[src/rtl/uart_pkg.sv]
// Shared UART definitions: frame FSM state codes, parity_type bit positions, parity helper.
package uart_pkg;

    localparam int unsigned DATA_W      = 8;
    localparam int unsigned CNT_W       = 3;
    localparam int unsigned STATE_W     = 3;
    localparam int unsigned PAR_EN_BIT  = 1;
    localparam int unsigned PAR_ODD_BIT = 0;

    typedef enum logic [STATE_W-1:0] {
        IDLE   = 3'd0,
        START  = 3'd1,
        DATA   = 3'd2,
        PARITY = 3'd3,
        STOP1  = 3'd4,
        STOP2  = 3'd5
    } state_t;

    // Parity bit that makes the total count of ones even (odd=0) or odd (odd=1).
    function automatic logic parity_bit(input logic [DATA_W-1:0] data, input logic odd);
        return (^data) ^ odd;
    endfunction

endpackage

[src/rtl/uart_tx.sv]
// UART frame serializer: start, 8 data bits LSB first, optional parity, 1 or 2 stop bits.
// One bit per clock; txd/tx_rdy are registered from the next state so they track present_state.
module uart_tx
    import uart_pkg::*;
(
    input  logic              clock,
    input  logic              reset,
    input  logic              tx_en,
    input  logic [1:0]        parity_type,
    input  logic              nstop,
    output logic              txd,
    input  logic [DATA_W-1:0] data_in,
    input  logic              data_valid,
    output logic              tx_rdy
);

    state_t              present_state;
    state_t              next_state;
    logic [CNT_W-1:0]    cnt;
    logic [CNT_W-1:0]    cnt_next;
    logic [DATA_W-1:0]   data_q;
    logic [DATA_W-1:0]   data_d;
    logic [1:0]          par_q;
    logic [1:0]          par_d;
    logic                nstop_q;
    logic                nstop_d;
    logic                accept;
    logic                txd_next;
    logic                rdy_next;

    // Next-state, counter and shadow-register update.
    always_comb begin
        next_state = present_state;
        cnt_next   = cnt;
        accept     = 1'b0;
        case (present_state)
            IDLE: begin
                if (tx_en && data_valid) begin
                    next_state = START;
                    accept     = 1'b1;
                end
            end
            START: begin
                next_state = DATA;
                cnt_next   = '0;
            end
            DATA: begin
                cnt_next = CNT_W'(cnt + CNT_W'(1));
                if (cnt == CNT_W'(DATA_W - 1)) begin
                    next_state = par_q[PAR_EN_BIT] ? PARITY : STOP1;
                end
            end
            PARITY:  next_state = STOP1;
            STOP1:   next_state = nstop_q ? STOP2 : IDLE;
            STOP2:   next_state = IDLE;
            default: next_state = IDLE;
        endcase

        data_d  = accept ? data_in     : data_q;
        par_d   = accept ? parity_type : par_q;
        nstop_d = accept ? nstop       : nstop_q;
    end

    // Moore output decode of the state being entered.
    always_comb begin
        txd_next = 1'b1;
        rdy_next = 1'b0;
        case (next_state)
            IDLE:    rdy_next = 1'b1;
            START:   txd_next = 1'b0;
            DATA:    txd_next = data_d[cnt_next];
            PARITY:  txd_next = parity_bit(data_d, par_d[PAR_ODD_BIT]);
            default: txd_next = 1'b1;
        endcase
    end

    always_ff @(posedge clock) begin
        if (reset) begin
            present_state <= IDLE;
            cnt           <= '0;
            data_q        <= '0;
            par_q         <= '0;
            nstop_q       <= 1'b0;
            txd           <= 1'b1;
            tx_rdy        <= 1'b1;
        end else begin
            present_state <= next_state;
            cnt           <= cnt_next;
            data_q        <= data_d;
            par_q         <= par_d;
            nstop_q       <= nstop_d;
            txd           <= txd_next;
            tx_rdy        <= rdy_next;
        end
    end

endmodule

[config.mk]
export PLATFORM = ihp-sg13g2
export DESIGN_NAME = uart_tx
export DESIGN_NICKNAME = d
export VERILOG_FILES = /design/src/rtl/uart_pkg.sv /design/src/rtl/uart_tx.sv
export SDC_FILE = /design/constraint.sdc
export NUM_CORES = 1
export LEC_CHECK = 0
export ABC_AREA = 1
export ABC_CLOCK_PERIOD_IN_PS = 3210
export BUFFER_PORTS_ARGS = -buffer_cell sg13g2_buf_2
export CAP_MARGIN = 20
export CORE_MARGIN = 20
export CORE_UTILIZATION = 40
export DETAILED_ROUTE_END_ITERATION = 10
export PLACE_DENSITY = 0.69
export SYNTH_ARGS = -nofsm -noshare
export SYNTH_HDL_FRONTEND = slang
export SYNTH_SLANG_ARGS = --single-unit
[constraint.sdc]
create_clock -name clock -period 3.21 [get_ports clock]
set_clock_uncertainty 0.15 [all_clocks]
set_input_delay 0.642 -clock clock [delete_from_list [all_inputs] [get_ports clock]]
set_output_delay 0.642 -clock clock [all_outputs]
set_load 0.005 [all_outputs]
==> metrics.txt, run 1 <==
# TYPE chip_impl_metric gauge
chip_impl_metric{name="route.detailed.vias_per_inst",unit=""} 4.88
chip_impl_metric{name="globalRoute.totalOverflow",unit=""} 0
chip_impl_info{name="rsz_0062_raised_after_global_routing",value="false"} 1
chip_impl_metric{name="buffer_ports.inserted",unit=""} 16
chip_impl_metric{name="wl_metal4",unit="um"} 100
chip_impl_metric{name="max_clock_freq",unit="MHz"} 526
chip_impl_metric{name="antenna_violations_before_repair",unit=""} 0
chip_impl_metric{name="first_global_vias",unit=""} 1050
chip_impl_metric{name="grt_pass1_wl",unit="um"} 5740
chip_impl_metric{name="tcrit_tclk_final",unit="%"} 59.2
chip_impl_metric{name="routed_wl",unit="um"} 3460
chip_impl_metric{name="globalRouteTotalUtil",unit="%"} 4.10
chip_impl_metric{name="cts_repair_resize_count",unit=""} 0
chip_impl_metric{name="critPathRequiredTime",unit="ns"} 3.13
chip_impl_metric{name="maximum_number_of_pins_on_one_net_before_global_route_repair",unit=""} 9
chip_impl_info{name="crit_path_top_delay_cell",value="buf_1"} 1
chip_impl_metric{name="finalSetupTns",unit="ns"} 0
chip_impl_metric{name="clkTransAtPathRegs",unit="ns"} 0.04
chip_impl_metric{name="gp_routability_congestion",unit=""} 0.473
chip_impl_metric{name="power_switching",unit="mW"} 0.100
chip_impl_metric{name="clkPwrFrac",unit="%"} 21.2
chip_impl_metric{name="cts.htree.levels",unit=""} 2
chip_impl_metric{name="dieArea",unit="mm2"} 0.0131
chip_impl_metric{name="postRouteAntennaNets",unit=""} 0
chip_impl_metric{name="finalSetupViolCount",unit=""} 0
chip_impl_metric{name="initial_core_utilization",unit="%"} 44.1
chip_impl_metric{name="layout.nets",unit=""} 225
chip_impl_metric{name="route.detailed.wl_per_inst",unit="um"} 16.5
chip_impl_metric{name="max_slew.worst_pin.slew",unit="ns"} 0.268
chip_impl_info{name="worstSetupEndpointType",value="flip-flop"} 1
chip_impl_info{name="mostFrequentLayoutCell",value="nand2_1"} 1
chip_impl_metric{name="clock_path_buffers",unit=""} 2
chip_impl_info{name="path_category_of_the_worst_min_delay_check",value="flip-flop to flip-flop"} 1
chip_impl_metric{name="max_fanout_violation_count",unit=""} 0
chip_impl_metric{name="synth_cells",unit=""} 168
chip_impl_metric{name="final_hold_viol_count",unit=""} 0
chip_impl_metric{name="critPathArrivalTime",unit="ns"} 1.82
chip_impl_metric{name="final_critical_path_setup_slack",unit="ns"} 1.31
chip_impl_info{name="timing.hold.worst_endpoint",value="nstop_q"} 1
chip_impl_metric{name="placeableCoreArea",unit="mm2"} 0.00503
chip_impl_info{name="critical_path.startpoint_type",value="input pin"} 1
chip_impl_metric{name="ys_seq_elements",unit=""} 19
chip_impl_metric{name="cts_bufs_inserted",unit=""} 5
chip_impl_info{name="path_cells",value="buf_2 > inv_2 > nor2_1 > nand3_1 > buf_1 > buf_1 > a21oi_1 > nand2_1 > nand2_1 > xnor2_1 > nand3_1 > nand3_1 > nand2_1"} 1
chip_impl_metric{name="clock_latency",unit="ns"} 0.18
chip_impl_metric{name="synth.yosys.seq_area_share",unit="%"} 42.0
chip_impl_metric{name="ir_drop",unit="mV"} 1.42
chip_impl_info{name="synth_ff_type",value="dfrbpq_1"} 1
chip_impl_metric{name="slew_violations",unit=""} 0
chip_impl_metric{name="die_extent_in_x",unit="um"} 114
chip_impl_metric{name="detailroute.via_count",unit=""} 1019
chip_impl_metric{name="reg2reg_setup_slack",unit="ns"} 1.61
chip_impl_metric{name="max_cap_violations",unit=""} 0
chip_impl_metric{name="route.metal3.wl",unit="um"} 1460
chip_impl_metric{name="drt_first_pass_iters",unit=""} 4
chip_impl_metric{name="drt_drc_violations_left",unit=""} 0
chip_impl_info{name="critPathKind",value="input pin to flip-flop"} 1
chip_impl_info{name="cts_root_buffer",value="buf_4"} 1
chip_impl_metric{name="post_cts_hold_buffer_count",unit=""} 0
chip_impl_info{name="run_status",value="completed"} 1
chip_impl_metric{name="metal2Wirelength",unit="um"} 1890
chip_impl_metric{name="pre_cts_ws",unit="ns"} 1.11
chip_impl_metric{name="power-per-cell-area",unit="mW/mm2"} 209
chip_impl_metric{name="synth-warning-count",unit=""} 1
chip_impl_metric{name="slew_headroom",unit="%"} 89.3
chip_impl_metric{name="tap_cells",unit=""} 0
chip_impl_metric{name="yosys.cell_types.count",unit=""} 23
chip_impl_info{name="timing.rr.end",value="txd"} 1
chip_impl_metric{name="num_antenna_cells",unit=""} 0
chip_impl_metric{name="filler_cells",unit=""} 338
chip_impl_info{name="rr_startpoint",value="present_state[0]"} 1
chip_impl_metric{name="fp.dieH",unit="um"} 114
chip_impl_metric{name="clock_sink_count",unit=""} 19
chip_impl_metric{name="detailedPlacementHpwl",unit="um"} 2840
chip_impl_metric{name="crit_path_max_fanout",unit=""} 8
chip_impl_metric{name="ioPinCount",unit=""} 17
chip_impl_metric{name="postCtsSetupRepairBufs",unit=""} 0
chip_impl_metric{name="sequential_group_share_of_total_power",unit="%"} 64.6
chip_impl_info{name="layout_common_cells",value="42 x nand2_1, 24 x inv_1, 21 x nor2_1, 19 x dfrbpq_1, 19 x tiehi"} 1
chip_impl_metric{name="syn-cell-area",unit="mm2"} 0.00222
chip_impl_metric{name="placementRows",unit=""} 18
chip_impl_metric{name="final.min_clock_period",unit="ns"} 1.90
chip_impl_metric{name="final_layout_size_suffix_gt1_share",unit="%"} 12.0
chip_impl_info{name="timing.hold.worst.start",value="nstop_q"} 1
chip_impl_metric{name="critPathMaxStageDelay",unit="ns"} 0.17
chip_impl_metric{name="synth_area_per_cell",unit="um2"} 13.2
chip_impl_metric{name="reg2regPathDepth",unit=""} 11
chip_impl_info{name="tritoncts",value="built"} 1
chip_impl_metric{name="detail_route.iter0.violations",unit=""} 33
chip_impl_metric{name="p_sw_share",unit="%"} 19.2
chip_impl_metric{name="share_comb_of_total_power",unit="%"} 14.2
chip_impl_metric{name="timing.hold.worst_path_depth",unit=""} 2
chip_impl_metric{name="areaGrowthSynthToFinish",unit="%"} 12.5
chip_impl_metric{name="internal_power",unit="mW"} 0.422
chip_impl_metric{name="total_leakage_power",unit="nW"} 161
## logic make-up after synthesis
family                 Yosys count  synth area share, %
other                            1                0.327
buffers and inverters           28                 11.0
flip-flops                      19                 42.0
AO/OA/AOI/OAI                   20                 8.43
XOR/XNOR                         6                 3.93
AND/OR/NAND/NOR                 94                 34.3
## Yosys cell counts (2+ instances only)
| master | n | area [um2] |
|---|---|---|
| a21oi_1 | 8 | 72.6 |
| buf_16 | 2 | 90.7 |
| dfrbpq_1 | 19 | 931 |
| inv_1 | 23 | 125 |
| nand2_1 | 42 | 305 |
| nand2b_1 | 6 | 54.4 |
| nand3_1 | 17 | 154 |
| nand3b_1 | 2 | 25.4 |
| nor2_1 | 21 | 152 |
| o21ai_1 | 11 | 99.8 |
| xnor2_1 | 4 | 58.1 |
| xor2_1 | 2 | 29.0 |
## critical path, delay by kind of cell
| kind | cells | cell delay, ns |
|---|---|---|
| simple gates | 7 | 0.51 |
| compound gates | 1 | 0.15 |
| xor+xnor | 1 | 0.10 |
| buf+inv | 4 | 0.41 |
## power by group through the flow
stage               clock, mW  sequential (mW)  combinational (mW)
finish                  0.111            0.337              0.0741
global route            0.124            0.338              0.0852
CTS                     0.116            0.337              0.0751
detailed placement          0            0.341              0.0747
global placement            0            0.341              0.0733
floorplan                   0            0.340              0.0617
## flip-flops by register name, indices dropped and copies added (netlist names)
register	count
cnt	3
data_q	8
nstop_q	1
par_q	2
present_state	3
tx_rdy	1
txd	1
## worst max path at each step
stage	endpoint	start	slack, ns
CTS	txd	tx_en	1.31
global route	txd	tx_en	1.19
floorplan	txd	tx_en	1.43
global placement	txd	tx_en	1.17
finish	txd	tx_en	1.31
detailed placement	txd	tx_en	1.11
## routing by layer
layer   part of all wire (%)  GRT usage [%]  vias up
Metal2                    55           10.7      401
Metal1                     -              -      602
Metal5                     0              0        -
Metal3                    42           6.22       16
Metal4                   2.9              0        0
## stage by stage
step	instance area, um2	hold slack (ns)	utilization (%)	power [mW]	instances
after global placement	2420	0.133	48.1	0.414	203
after CTS	2490	0.142	49.6	0.528	209
final	2490	0.137	49.6	0.522	209
after global routing	2490	0.162	49.6	0.547	209
after detailed placement	2420	0.131	48.1	0.416	203
after floorplan	2350	0.115	-	0.402	186
## final cells by class
class                   count  area (um2)  share of cell area, %
multi-input cells         120        1030                   41.5
flip-flops and latches     19         931                   37.3
repair buffers             21         181                   7.27
tie cells                  19         138                   5.53
inverters                  24         132                   5.31
clock buffers               5        72.6                   2.91
clock inverters             1        5.44                  0.218
No activity file was read; power rests on OpenSTA's default activity.
==> run 2, diff against run 1 <==
Settings changed: ABC_AREA 1 to 0, ABC_CLOCK_PERIOD_IN_PS 3210 to 1800, PLACE_DENSITY 0.69 to 0.7.
Clock period 3.21 ns to 1.8 ns, I/O delays scaled along.
==> run 2 against run 1 <==
Synthesized area down 8.1%; critical path depth shrank 5; core utilization down 0.47 points; cell area is 4.8% lower; sequential share of layout area rose by 1.9 points; routed wire length up 4.8%; first-iteration DRC count grew to 2.7 times the previous value; critical endpoint unchanged; largest power group unchanged.
==> metrics.txt, run 2 <==
# TYPE chip_impl_metric gauge
chip_impl_metric{name="ys_seq_elements",unit=""} 19
chip_impl_metric{name="critPathArrivalTime",unit="ns"} 1.44
chip_impl_metric{name="detailroute.via_count",unit=""} 913
chip_impl_metric{name="power-per-cell-area",unit="mW/mm2"} 378
chip_impl_metric{name="num_antenna_cells",unit=""} 0
chip_impl_metric{name="placed_cells_incl_taps",unit=""} 157
chip_impl_metric{name="synth-xor-area-share",unit="%"} 5.70
chip_impl_metric{name="share_comb_of_total_power",unit="%"} 10.8
chip_impl_metric{name="critPathMaxStageDelay",unit="ns"} 0.25
chip_impl_metric{name="fp.dieH",unit="um"} 111
chip_impl_info{name="critPathKind",value="flip-flop to flip-flop"} 1
chip_impl_info{name="ys_top_cells_by_area",value="dfrbpq_1 46%, nand2_1 9.6%, mux4_1 9.3%"} 1
chip_impl_metric{name="grt_pass1_wl",unit="um"} 5950
chip_impl_metric{name="syn-cell-area",unit="mm2"} 0.00204
chip_impl_info{name="path_cells",value="buf_1 > nor3_1 > o21ai_1 > nand2_1 > mux4_1 > mux4_1 > nand3_1 > nand2_1"} 1
chip_impl_metric{name="die_extent_in_x",unit="um"} 111
chip_impl_metric{name="dieArea",unit="mm2"} 0.0124
chip_impl_metric{name="initial_core_utilization",unit="%"} 42.2
chip_impl_metric{name="slew_headroom",unit="%"} 88.6
chip_impl_info{name="reg_top3",value="data_q x8, cnt x3, present_state x3"} 1
chip_impl_metric{name="globalRouteTotalUtil",unit="%"} 4.49
chip_impl_metric{name="synth_cells",unit=""} 123
chip_impl_metric{name="final_hold_viol_count",unit=""} 0
chip_impl_metric{name="drt_drc_violations_left",unit=""} 0
chip_impl_metric{name="areaGrowthSynthToFinish",unit="%"} 16.6
chip_impl_metric{name="route.detailed.vias_per_inst",unit=""} 5.60
chip_impl_metric{name="layout.core_utilization",unit="%"} 49.1
chip_impl_metric{name="finalSetupTns",unit="ns"} 0
chip_impl_metric{name="tap_cells",unit=""} 0
chip_impl_info{name="synth_comb_area_leader",value="simple AND/OR/NAND/NOR gates"} 1
chip_impl_metric{name="synth.yosys.seq_area_share",unit="%"} 45.7
chip_impl_metric{name="total_leakage_power",unit="nW"} 161
chip_impl_info{name="critical_path.startpoint_type",value="flip-flop"} 1
chip_impl_metric{name="antenna_violations_before_repair",unit=""} 0
chip_impl_metric{name="route.detailed.wl_per_inst",unit="um"} 22.2
chip_impl_metric{name="clock_sink_count",unit=""} 19
chip_impl_metric{name="maximum_number_of_pins_on_one_net_before_global_route_repair",unit=""} 9
chip_impl_metric{name="stdcell_area",unit="mm2"} 0.00238
chip_impl_metric{name="placeableCoreArea",unit="mm2"} 0.00483
chip_impl_metric{name="gp_routability_congestion",unit=""} 0.494
chip_impl_metric{name="routed_wl",unit="um"} 3620
chip_impl_metric{name="layout.nets",unit=""} 179
chip_impl_metric{name="internal_power",unit="mW"} 0.742
chip_impl_metric{name="clock_latency",unit="ns"} 0.19
chip_impl_metric{name="globalRoute.totalOverflow",unit=""} 0
chip_impl_metric{name="buffer_ports.inserted",unit=""} 16
chip_impl_metric{name="max_clock_freq",unit="MHz"} 656
chip_impl_info{name="synth_top_cells_by_count",value="27 x nand2_1, 20 x a21oi_1, 19 x dfrbpq_1"} 1
chip_impl_metric{name="max_fanout_violation_count",unit=""} 0
chip_impl_metric{name="power_switching",unit="mW"} 0.156
chip_impl_info{name="top_register",value="data_q"} 1
chip_impl_metric{name="detail_route.iter0.violations",unit=""} 88
chip_impl_info{name="synth_ff_type",value="dfrbpq_1"} 1
chip_impl_metric{name="ioPinCount",unit=""} 17
chip_impl_metric{name="clkTransAtPathRegs",unit="ns"} 0.04
chip_impl_metric{name="pre_cts_ws",unit="ns"} 0.170
chip_impl_metric{name="detailedPlacementHpwl",unit="um"} 2920
chip_impl_metric{name="critPathRequiredTime",unit="ns"} 1.72
chip_impl_metric{name="crit_path_max_fanout",unit=""} 7
chip_impl_metric{name="final.min_clock_period",unit="ns"} 1.52
chip_impl_metric{name="synth-warning-count",unit=""} 1
chip_impl_metric{name="flip_flop_count_of_the_largest_register_all_copies_and_words_added",unit=""} 8
chip_impl_info{name="mostFrequentLayoutCell",value="nand2_1"} 1
chip_impl_metric{name="finalSetupViolCount",unit=""} 0
chip_impl_metric{name="clock_path_buffers",unit=""} 2
chip_impl_metric{name="cts.htree.levels",unit=""} 2
chip_impl_metric{name="max_cap_violations",unit=""} 0
chip_impl_metric{name="postCtsSetupRepairBufs",unit=""} 0
chip_impl_metric{name="tcrit_tclk_final",unit="%"} 84.6
chip_impl_metric{name="placementRows",unit=""} 18
chip_impl_info{name="worstSetupEndpointType",value="flip-flop"} 1
chip_impl_metric{name="synth_area_per_cell",unit="um2"} 16.6
chip_impl_metric{name="stdcell_count",unit=""} 163
chip_impl_metric{name="yosys.cell_types.count",unit=""} 22
chip_impl_metric{name="sequential_group_share_of_total_power",unit="%"} 66.6
chip_impl_metric{name="synth_compound_area_share",unit="%"} 13.0
chip_impl_info{name="synth.largest_area_cell",value="dfrbpq_1"} 1
chip_impl_metric{name="clkPwrFrac",unit="%"} 22.6
chip_impl_info{name="crit_path_top_delay_cell",value="dfrbpq_1"} 1
chip_impl_info{name="cts_root_buffer",value="buf_4"} 1
chip_impl_info{name="tritoncts",value="built"} 1
chip_impl_metric{name="slew_violations",unit=""} 0
chip_impl_metric{name="max_slew.worst_pin.slew",unit="ns"} 0.287
chip_impl_metric{name="p_sw_share",unit="%"} 17.4
chip_impl_metric{name="ir_drop",unit="mV"} 2.63
chip_impl_info{name="layout_common_cells",value="27 x nand2_1, 20 x a21oi_1, 19 x dfrbpq_1, 19 x tiehi, 16 x buf_2"} 1
chip_impl_info{name="run_status",value="completed"} 1
chip_impl_metric{name="post_cts_hold_buffer_count",unit=""} 0
chip_impl_metric{name="synth.mux.area_fraction",unit="%"} 9.35
chip_impl_metric{name="synth-simple-area-share",unit="%"} 22.0
chip_impl_info{name="path_category_of_the_worst_min_delay_check",value="flip-flop to flip-flop"} 1
chip_impl_metric{name="cts_repair_resize_count",unit=""} 0
chip_impl_metric{name="postRouteAntennaNets",unit=""} 0
chip_impl_metric{name="drt_first_pass_iters",unit=""} 4
chip_impl_info{name="synth_most_common_cell",value="nand2_1"} 1
chip_impl_metric{name="first_global_vias",unit=""} 918
chip_impl_metric{name="cts_bufs_inserted",unit=""} 5
chip_impl_metric{name="placement.cell_area",unit="mm2"} 0.00230
chip_impl_metric{name="final_layout_size_suffix_gt1_share",unit="%"} 13.5
chip_impl_metric{name="synth_largest_type_area_fraction",unit="%"} 45.7
chip_impl_metric{name="final_critical_path_setup_slack",unit="ns"} 0.277
chip_impl_info{name="rsz_0062_raised_after_global_routing",value="false"} 1
run 2: changes by cell type in the layout (fill, tap and decap cells not counted), sizes merged, moves of 5 or more:
cell / previous run / this run
nand2: 42 / 27
a21oi: 9 / 20
inv: 25 / 2
mux4: 0 / 5
o21ai: 11 / 5
nor2: 22 / 5
nand3: 17 / 3
run 2: metrics by stage:
stage,hold WS (ns),power [mW]
2_1_floorplan,0.128,0.673
3_3_place_gp,0.139,0.697
3_5_place_dp,0.143,0.701
4_1_cts,0.157,0.904
5_1_grt,0.156,0.935
6_report,0.159,0.898
run 2: power by group through the flow:
stage	Sequential [mW]	Combinational [mW]	Clock, mW
2_1_floorplan	0.601	0.0720	0
3_3_place_gp	0.604	0.0930	0
3_5_place_dp	0.605	0.0967	0
4_1_cts	0.598	0.0968	0.209
5_1_grt	0.599	0.108	0.228
6_report	0.598	0.0974	0.203
run 2: kinds of logic after synthesis:
| logic type | Yosys count |
|---|---|
| flops | 19 |
| other cells | 1 |
| mux | 5 |
| simple gates | 53 |
| buf+inv | 9 |
| compound gates | 28 |
| xor+xnor | 8 |
run 2: final cells by class:
cell class / instances / area [um2]
Sequential cell: 19 / 931
Inverter: 1 / 5.44
Clock buffer: 5 / 72.6
Fill cell: 292 / 2460
Clock inverter: 1 / 5.44
Tie cell: 19 / 138
Timing Repair Buffer: 24 / 203
Multi-Input combinational cell: 94 / 1020
run 2: critical path: cells and delay by family (launching register included):
family                 cells  cell delay [ns]
AND/OR/NAND/NOR            4             0.38
AO/OA/AOI/OAI              1             0.12
buffers and inverters      1             0.17
flip-flops                 1             0.25
multiplexers               2             0.33
run 2: worst paths after layout:
kind,start,to,slack [ns],cells after the start
worst max-delay path,present_state[2],txd,0.28,8
worst min-delay path,par_q[1],par_q[1],0.16,2
worst max register to register,present_state[2],txd,0.28,8
worst min register to register,par_q[1],par_q[1],0.16,2
run 2: per-layer routing:
| layer | GRT usage, % | vias to the layer above | wire length (um) |
|---|---|---|---|
| Metal1 | - | 500 | - |
| Metal3 | 6.16 | 12 | 1370 |
| Metal5 | 0 | - | 0 |
| Metal2 | 12.7 | 401 | 2170 |
| Metal4 | 0 | 0 | 80 |
==> run 3, diff against run 2 <==
Settings changed: ABC_CLOCK_PERIOD_IN_PS 1800 to 1400, PLACE_DENSITY 0.7 to 0.72.
Clock period 1.8 ns to 1.4 ns, I/O delays scaled along.
==> run 3 against run 2 <==
Combinational power rose by 33%; final cell count rose by 4.9%; fmax rose by 16%; hold slack got worse by 0.052 ns; cell area rose by 3.1%; largest cell class unchanged.
==> metrics.txt, run 3 (same netlist as run 2, synthesis figures left out) <==
# TYPE chip_impl_metric gauge
chip_impl_metric{name="final_critical_path_setup_slack",unit="ns"} 0.0813
chip_impl_info{name="timing.rr.end",value="txd"} 1
chip_impl_metric{name="fp.dieH",unit="um"} 111
chip_impl_metric{name="buffer_ports.inserted",unit=""} 16
chip_impl_metric{name="max_fanout_violation_count",unit=""} 0
chip_impl_metric{name="route.detailed.wl_per_inst",unit="um"} 21.8
chip_impl_metric{name="postRouteAntennaNets",unit=""} 0
chip_impl_metric{name="post_cts_hold_buffer_count",unit=""} 0
chip_impl_metric{name="slew_violations",unit=""} 0
chip_impl_metric{name="maximum_number_of_pins_on_one_net_before_global_route_repair",unit=""} 9
chip_impl_metric{name="clock_sink_count",unit=""} 19
chip_impl_metric{name="detail_route.iter0.violations",unit=""} 53
chip_impl_metric{name="max_cap_violations",unit=""} 0
chip_impl_metric{name="drt_first_pass_iters",unit=""} 4
chip_impl_metric{name="max_clock_freq",unit="MHz"} 758
chip_impl_metric{name="antenna_violations_before_repair",unit=""} 0
chip_impl_metric{name="power-per-cell-area",unit="mW/mm2"} 471
chip_impl_metric{name="final_layout_size_suffix_gt1_share",unit="%"} 15.8
chip_impl_metric{name="final.min_clock_period",unit="ns"} 1.32
chip_impl_metric{name="gp_routability_congestion",unit=""} 0.517
chip_impl_metric{name="die_extent_in_x",unit="um"} 111
chip_impl_metric{name="route.detailed.vias_per_inst",unit=""} 5.68
chip_impl_metric{name="reg2reg_setup_slack",unit="ns"} 0.08
chip_impl_info{name="path_cells",value="nor3_1 > o21ai_1 > nand2_2 > mux4_1 > mux4_1 > nand3_1 > nand2_1"} 1
chip_impl_metric{name="globalRoute.totalOverflow",unit=""} 0
chip_impl_metric{name="design_power_total",unit="mW"} 1.15
chip_impl_info{name="tritoncts",value="built"} 1
chip_impl_info{name="rr_startpoint",value="cnt[0]"} 1
chip_impl_metric{name="crit_path_max_fanout",unit=""} 7
chip_impl_metric{name="placementRows",unit=""} 18
chip_impl_metric{name="final_hold_viol_count",unit=""} 0
chip_impl_metric{name="areaGrowthSynthToFinish",unit="%"} 20.2
chip_impl_info{name="path_category_of_the_worst_min_delay_check",value="input pin to flip-flop"} 1
chip_impl_metric{name="tap_cells",unit=""} 0
chip_impl_metric{name="placeableCoreArea",unit="mm2"} 0.00483
chip_impl_metric{name="cts.htree.levels",unit=""} 2
chip_impl_metric{name="max_slew.worst_pin.slew",unit="ns"} 0.166
chip_impl_metric{name="first_global_vias",unit=""} 955
chip_impl_info{name="cpLargestDelayFamily",value="simple AND/OR/NAND/NOR gates"} 1
chip_impl_info{name="mostFrequentLayoutCell",value="nand2_1"} 1
chip_impl_metric{name="flip_flop_count_of_the_largest_register_all_copies_and_words_added",unit=""} 8
chip_impl_info{name="critPathKind",value="flip-flop to flip-flop"} 1
chip_impl_info{name="run_status",value="completed"} 1
chip_impl_metric{name="globalRouteTotalUtil",unit="%"} 4.59
chip_impl_info{name="rsz_0062_raised_after_global_routing",value="false"} 1
chip_impl_info{name="critical_path.startpoint_type",value="flip-flop"} 1
chip_impl_metric{name="grt_pass1_wl",unit="um"} 6080
chip_impl_metric{name="detailedPlacementHpwl",unit="um"} 3090
chip_impl_metric{name="clock_latency",unit="ns"} 0.19
chip_impl_metric{name="clkTransAtPathRegs",unit="ns"} 0.04
chip_impl_metric{name="timing.hold.worst_path_depth",unit=""} 2
chip_impl_metric{name="pre_cts_ws",unit="ns"} -0.0609
chip_impl_info{name="timing.hold.worst_endpoint",value="present_state[2]"} 1
chip_impl_info{name="top_register",value="data_q"} 1
chip_impl_metric{name="reg2regPathDepth",unit=""} 7
chip_impl_metric{name="cts_bufs_inserted",unit=""} 5
chip_impl_metric{name="num_antenna_cells",unit=""} 0
chip_impl_metric{name="dieArea",unit="mm2"} 0.0124
chip_impl_info{name="worstSetupEndpointType",value="flip-flop"} 1
chip_impl_info{name="crit_path_top_delay_cell",value="dfrbpq_1"} 1
chip_impl_metric{name="ir_drop",unit="mV"} 1.87
chip_impl_metric{name="layout.nets",unit=""} 187
chip_impl_info{name="critical_path.most_common_cell",value="mux4_1"} 1
chip_impl_metric{name="routed_wl",unit="um"} 3730
chip_impl_metric{name="clock_path_buffers",unit=""} 2
chip_impl_metric{name="initial_core_utilization",unit="%"} 42.2
chip_impl_metric{name="total_leakage_power",unit="nW"} 157
chip_impl_info{name="worstSetupStartpoint",value="cnt[0]"} 1
chip_impl_metric{name="detailroute.via_count",unit=""} 971
chip_impl_metric{name="critPathBufInv",unit=""} 0
chip_impl_info{name="cts_root_buffer",value="buf_4"} 1
chip_impl_metric{name="critPathArrivalTime",unit="ns"} 1.24
chip_impl_info{name="reg_top3",value="data_q x8, cnt x3, present_state x3"} 1
chip_impl_metric{name="drt_drc_violations_left",unit=""} 0
chip_impl_metric{name="finalSetupViolCount",unit=""} 0
chip_impl_metric{name="slew_headroom",unit="%"} 93.4
chip_impl_metric{name="critPathRequiredTime",unit="ns"} 1.32
chip_impl_info{name="timing.hold.worst.start",value="reset"} 1
chip_impl_metric{name="critPathMaxStageDelay",unit="ns"} 0.25
chip_impl_metric{name="ioPinCount",unit=""} 17
chip_impl_info{name="layout_common_cells",value="26 x nand2_1, 19 x a21oi_1, 19 x tiehi, 18 x dfrbpq_1, 17 x buf_2"} 1
chip_impl_metric{name="tcrit_tclk_final",unit="%"} 94.2
run 3: changes by cell type in the layout (fill, tap and decap cells not counted):
cell / before / now
buf_1: 8 / 15
dfrbpq_2: 0 / 1
buf_2: 16 / 17
a21oi_1: 20 / 19
dfrbpq_1: 19 / 18
nor2b_2: 0 / 1
a21oi_2: 0 / 1
nor2b_1: 4 / 3
nand2_2: 0 / 1
nand2_1: 27 / 26
run 3: area by class of cell:
type	instances	area, um2
Multi-Input combinational cell	94	1030
Timing Repair Buffer	32	263
Fill cell	291	2380
Clock inverter	1	5.44
Tie cell	19	138
Inverter	1	5.44
Clock buffer	5	72.6
Sequential cell	19	933
run 3: worst max-delay path by stage:
stage	slack [ns]	endpoint	cells after the start
4_1_cts	0.03	txd	7
6_report	0.08	txd	7
3_3_place_gp	-0.02	txd	8
2_1_floorplan	-0.02	txd	6
3_5_place_dp	-0.06	txd	8
5_1_grt	0.002	txd	7
run 3: routing by layer:
layer,vias up,GRT usage (%),routed length [um]
Metal1,516,-,-
Metal2,436,13.2,2230
Metal3,19,6.13,1420
Metal4,0,0,87
Metal5,-,0,0
run 3: stage by stage:
stage | hold WS, ns | TNS [ns] | std cells | area (um2) | utilization [%]
detailed placement | 0.152 | -0.0609 | 164 | 2350 | 48.6
global placement | 0.143 | -0.0234 | 164 | 2350 | 48.6
floorplan | 0.128 | -0.0161 | 141 | 2170 | -
finish | 0.106 | 0 | 171 | 2450 | 50.7
CTS | 0.101 | 0 | 170 | 2440 | 50.4
global route | 0.104 | 0 | 171 | 2450 | 50.7
run 3: power by group:
group | switching [mW] | internal, mW | total (mW)
logic | 0.0617 | 0.0682 | 0.130
registers | 0.0129 | 0.757 | 0.770
clock network | 0.120 | 0.133 | 0.254
total | 0.195 | 0.959 | 1.15
run 3: worst reg2reg max path: cells and delay by family, from the launching register on:
kind	cells	stage delay, ns
simple gates	4	0.34
compound gates	1	0.15
flops	1	0.25
mux	2	0.31
run 3: what timing repair did:
action                     in CTS  in global routing
setup endpoints to repair       1                  6
pin swaps                       0                  2
setup buffers                   0                  1
resized for setup               2                  2
hold endpoints to repair        0                  0
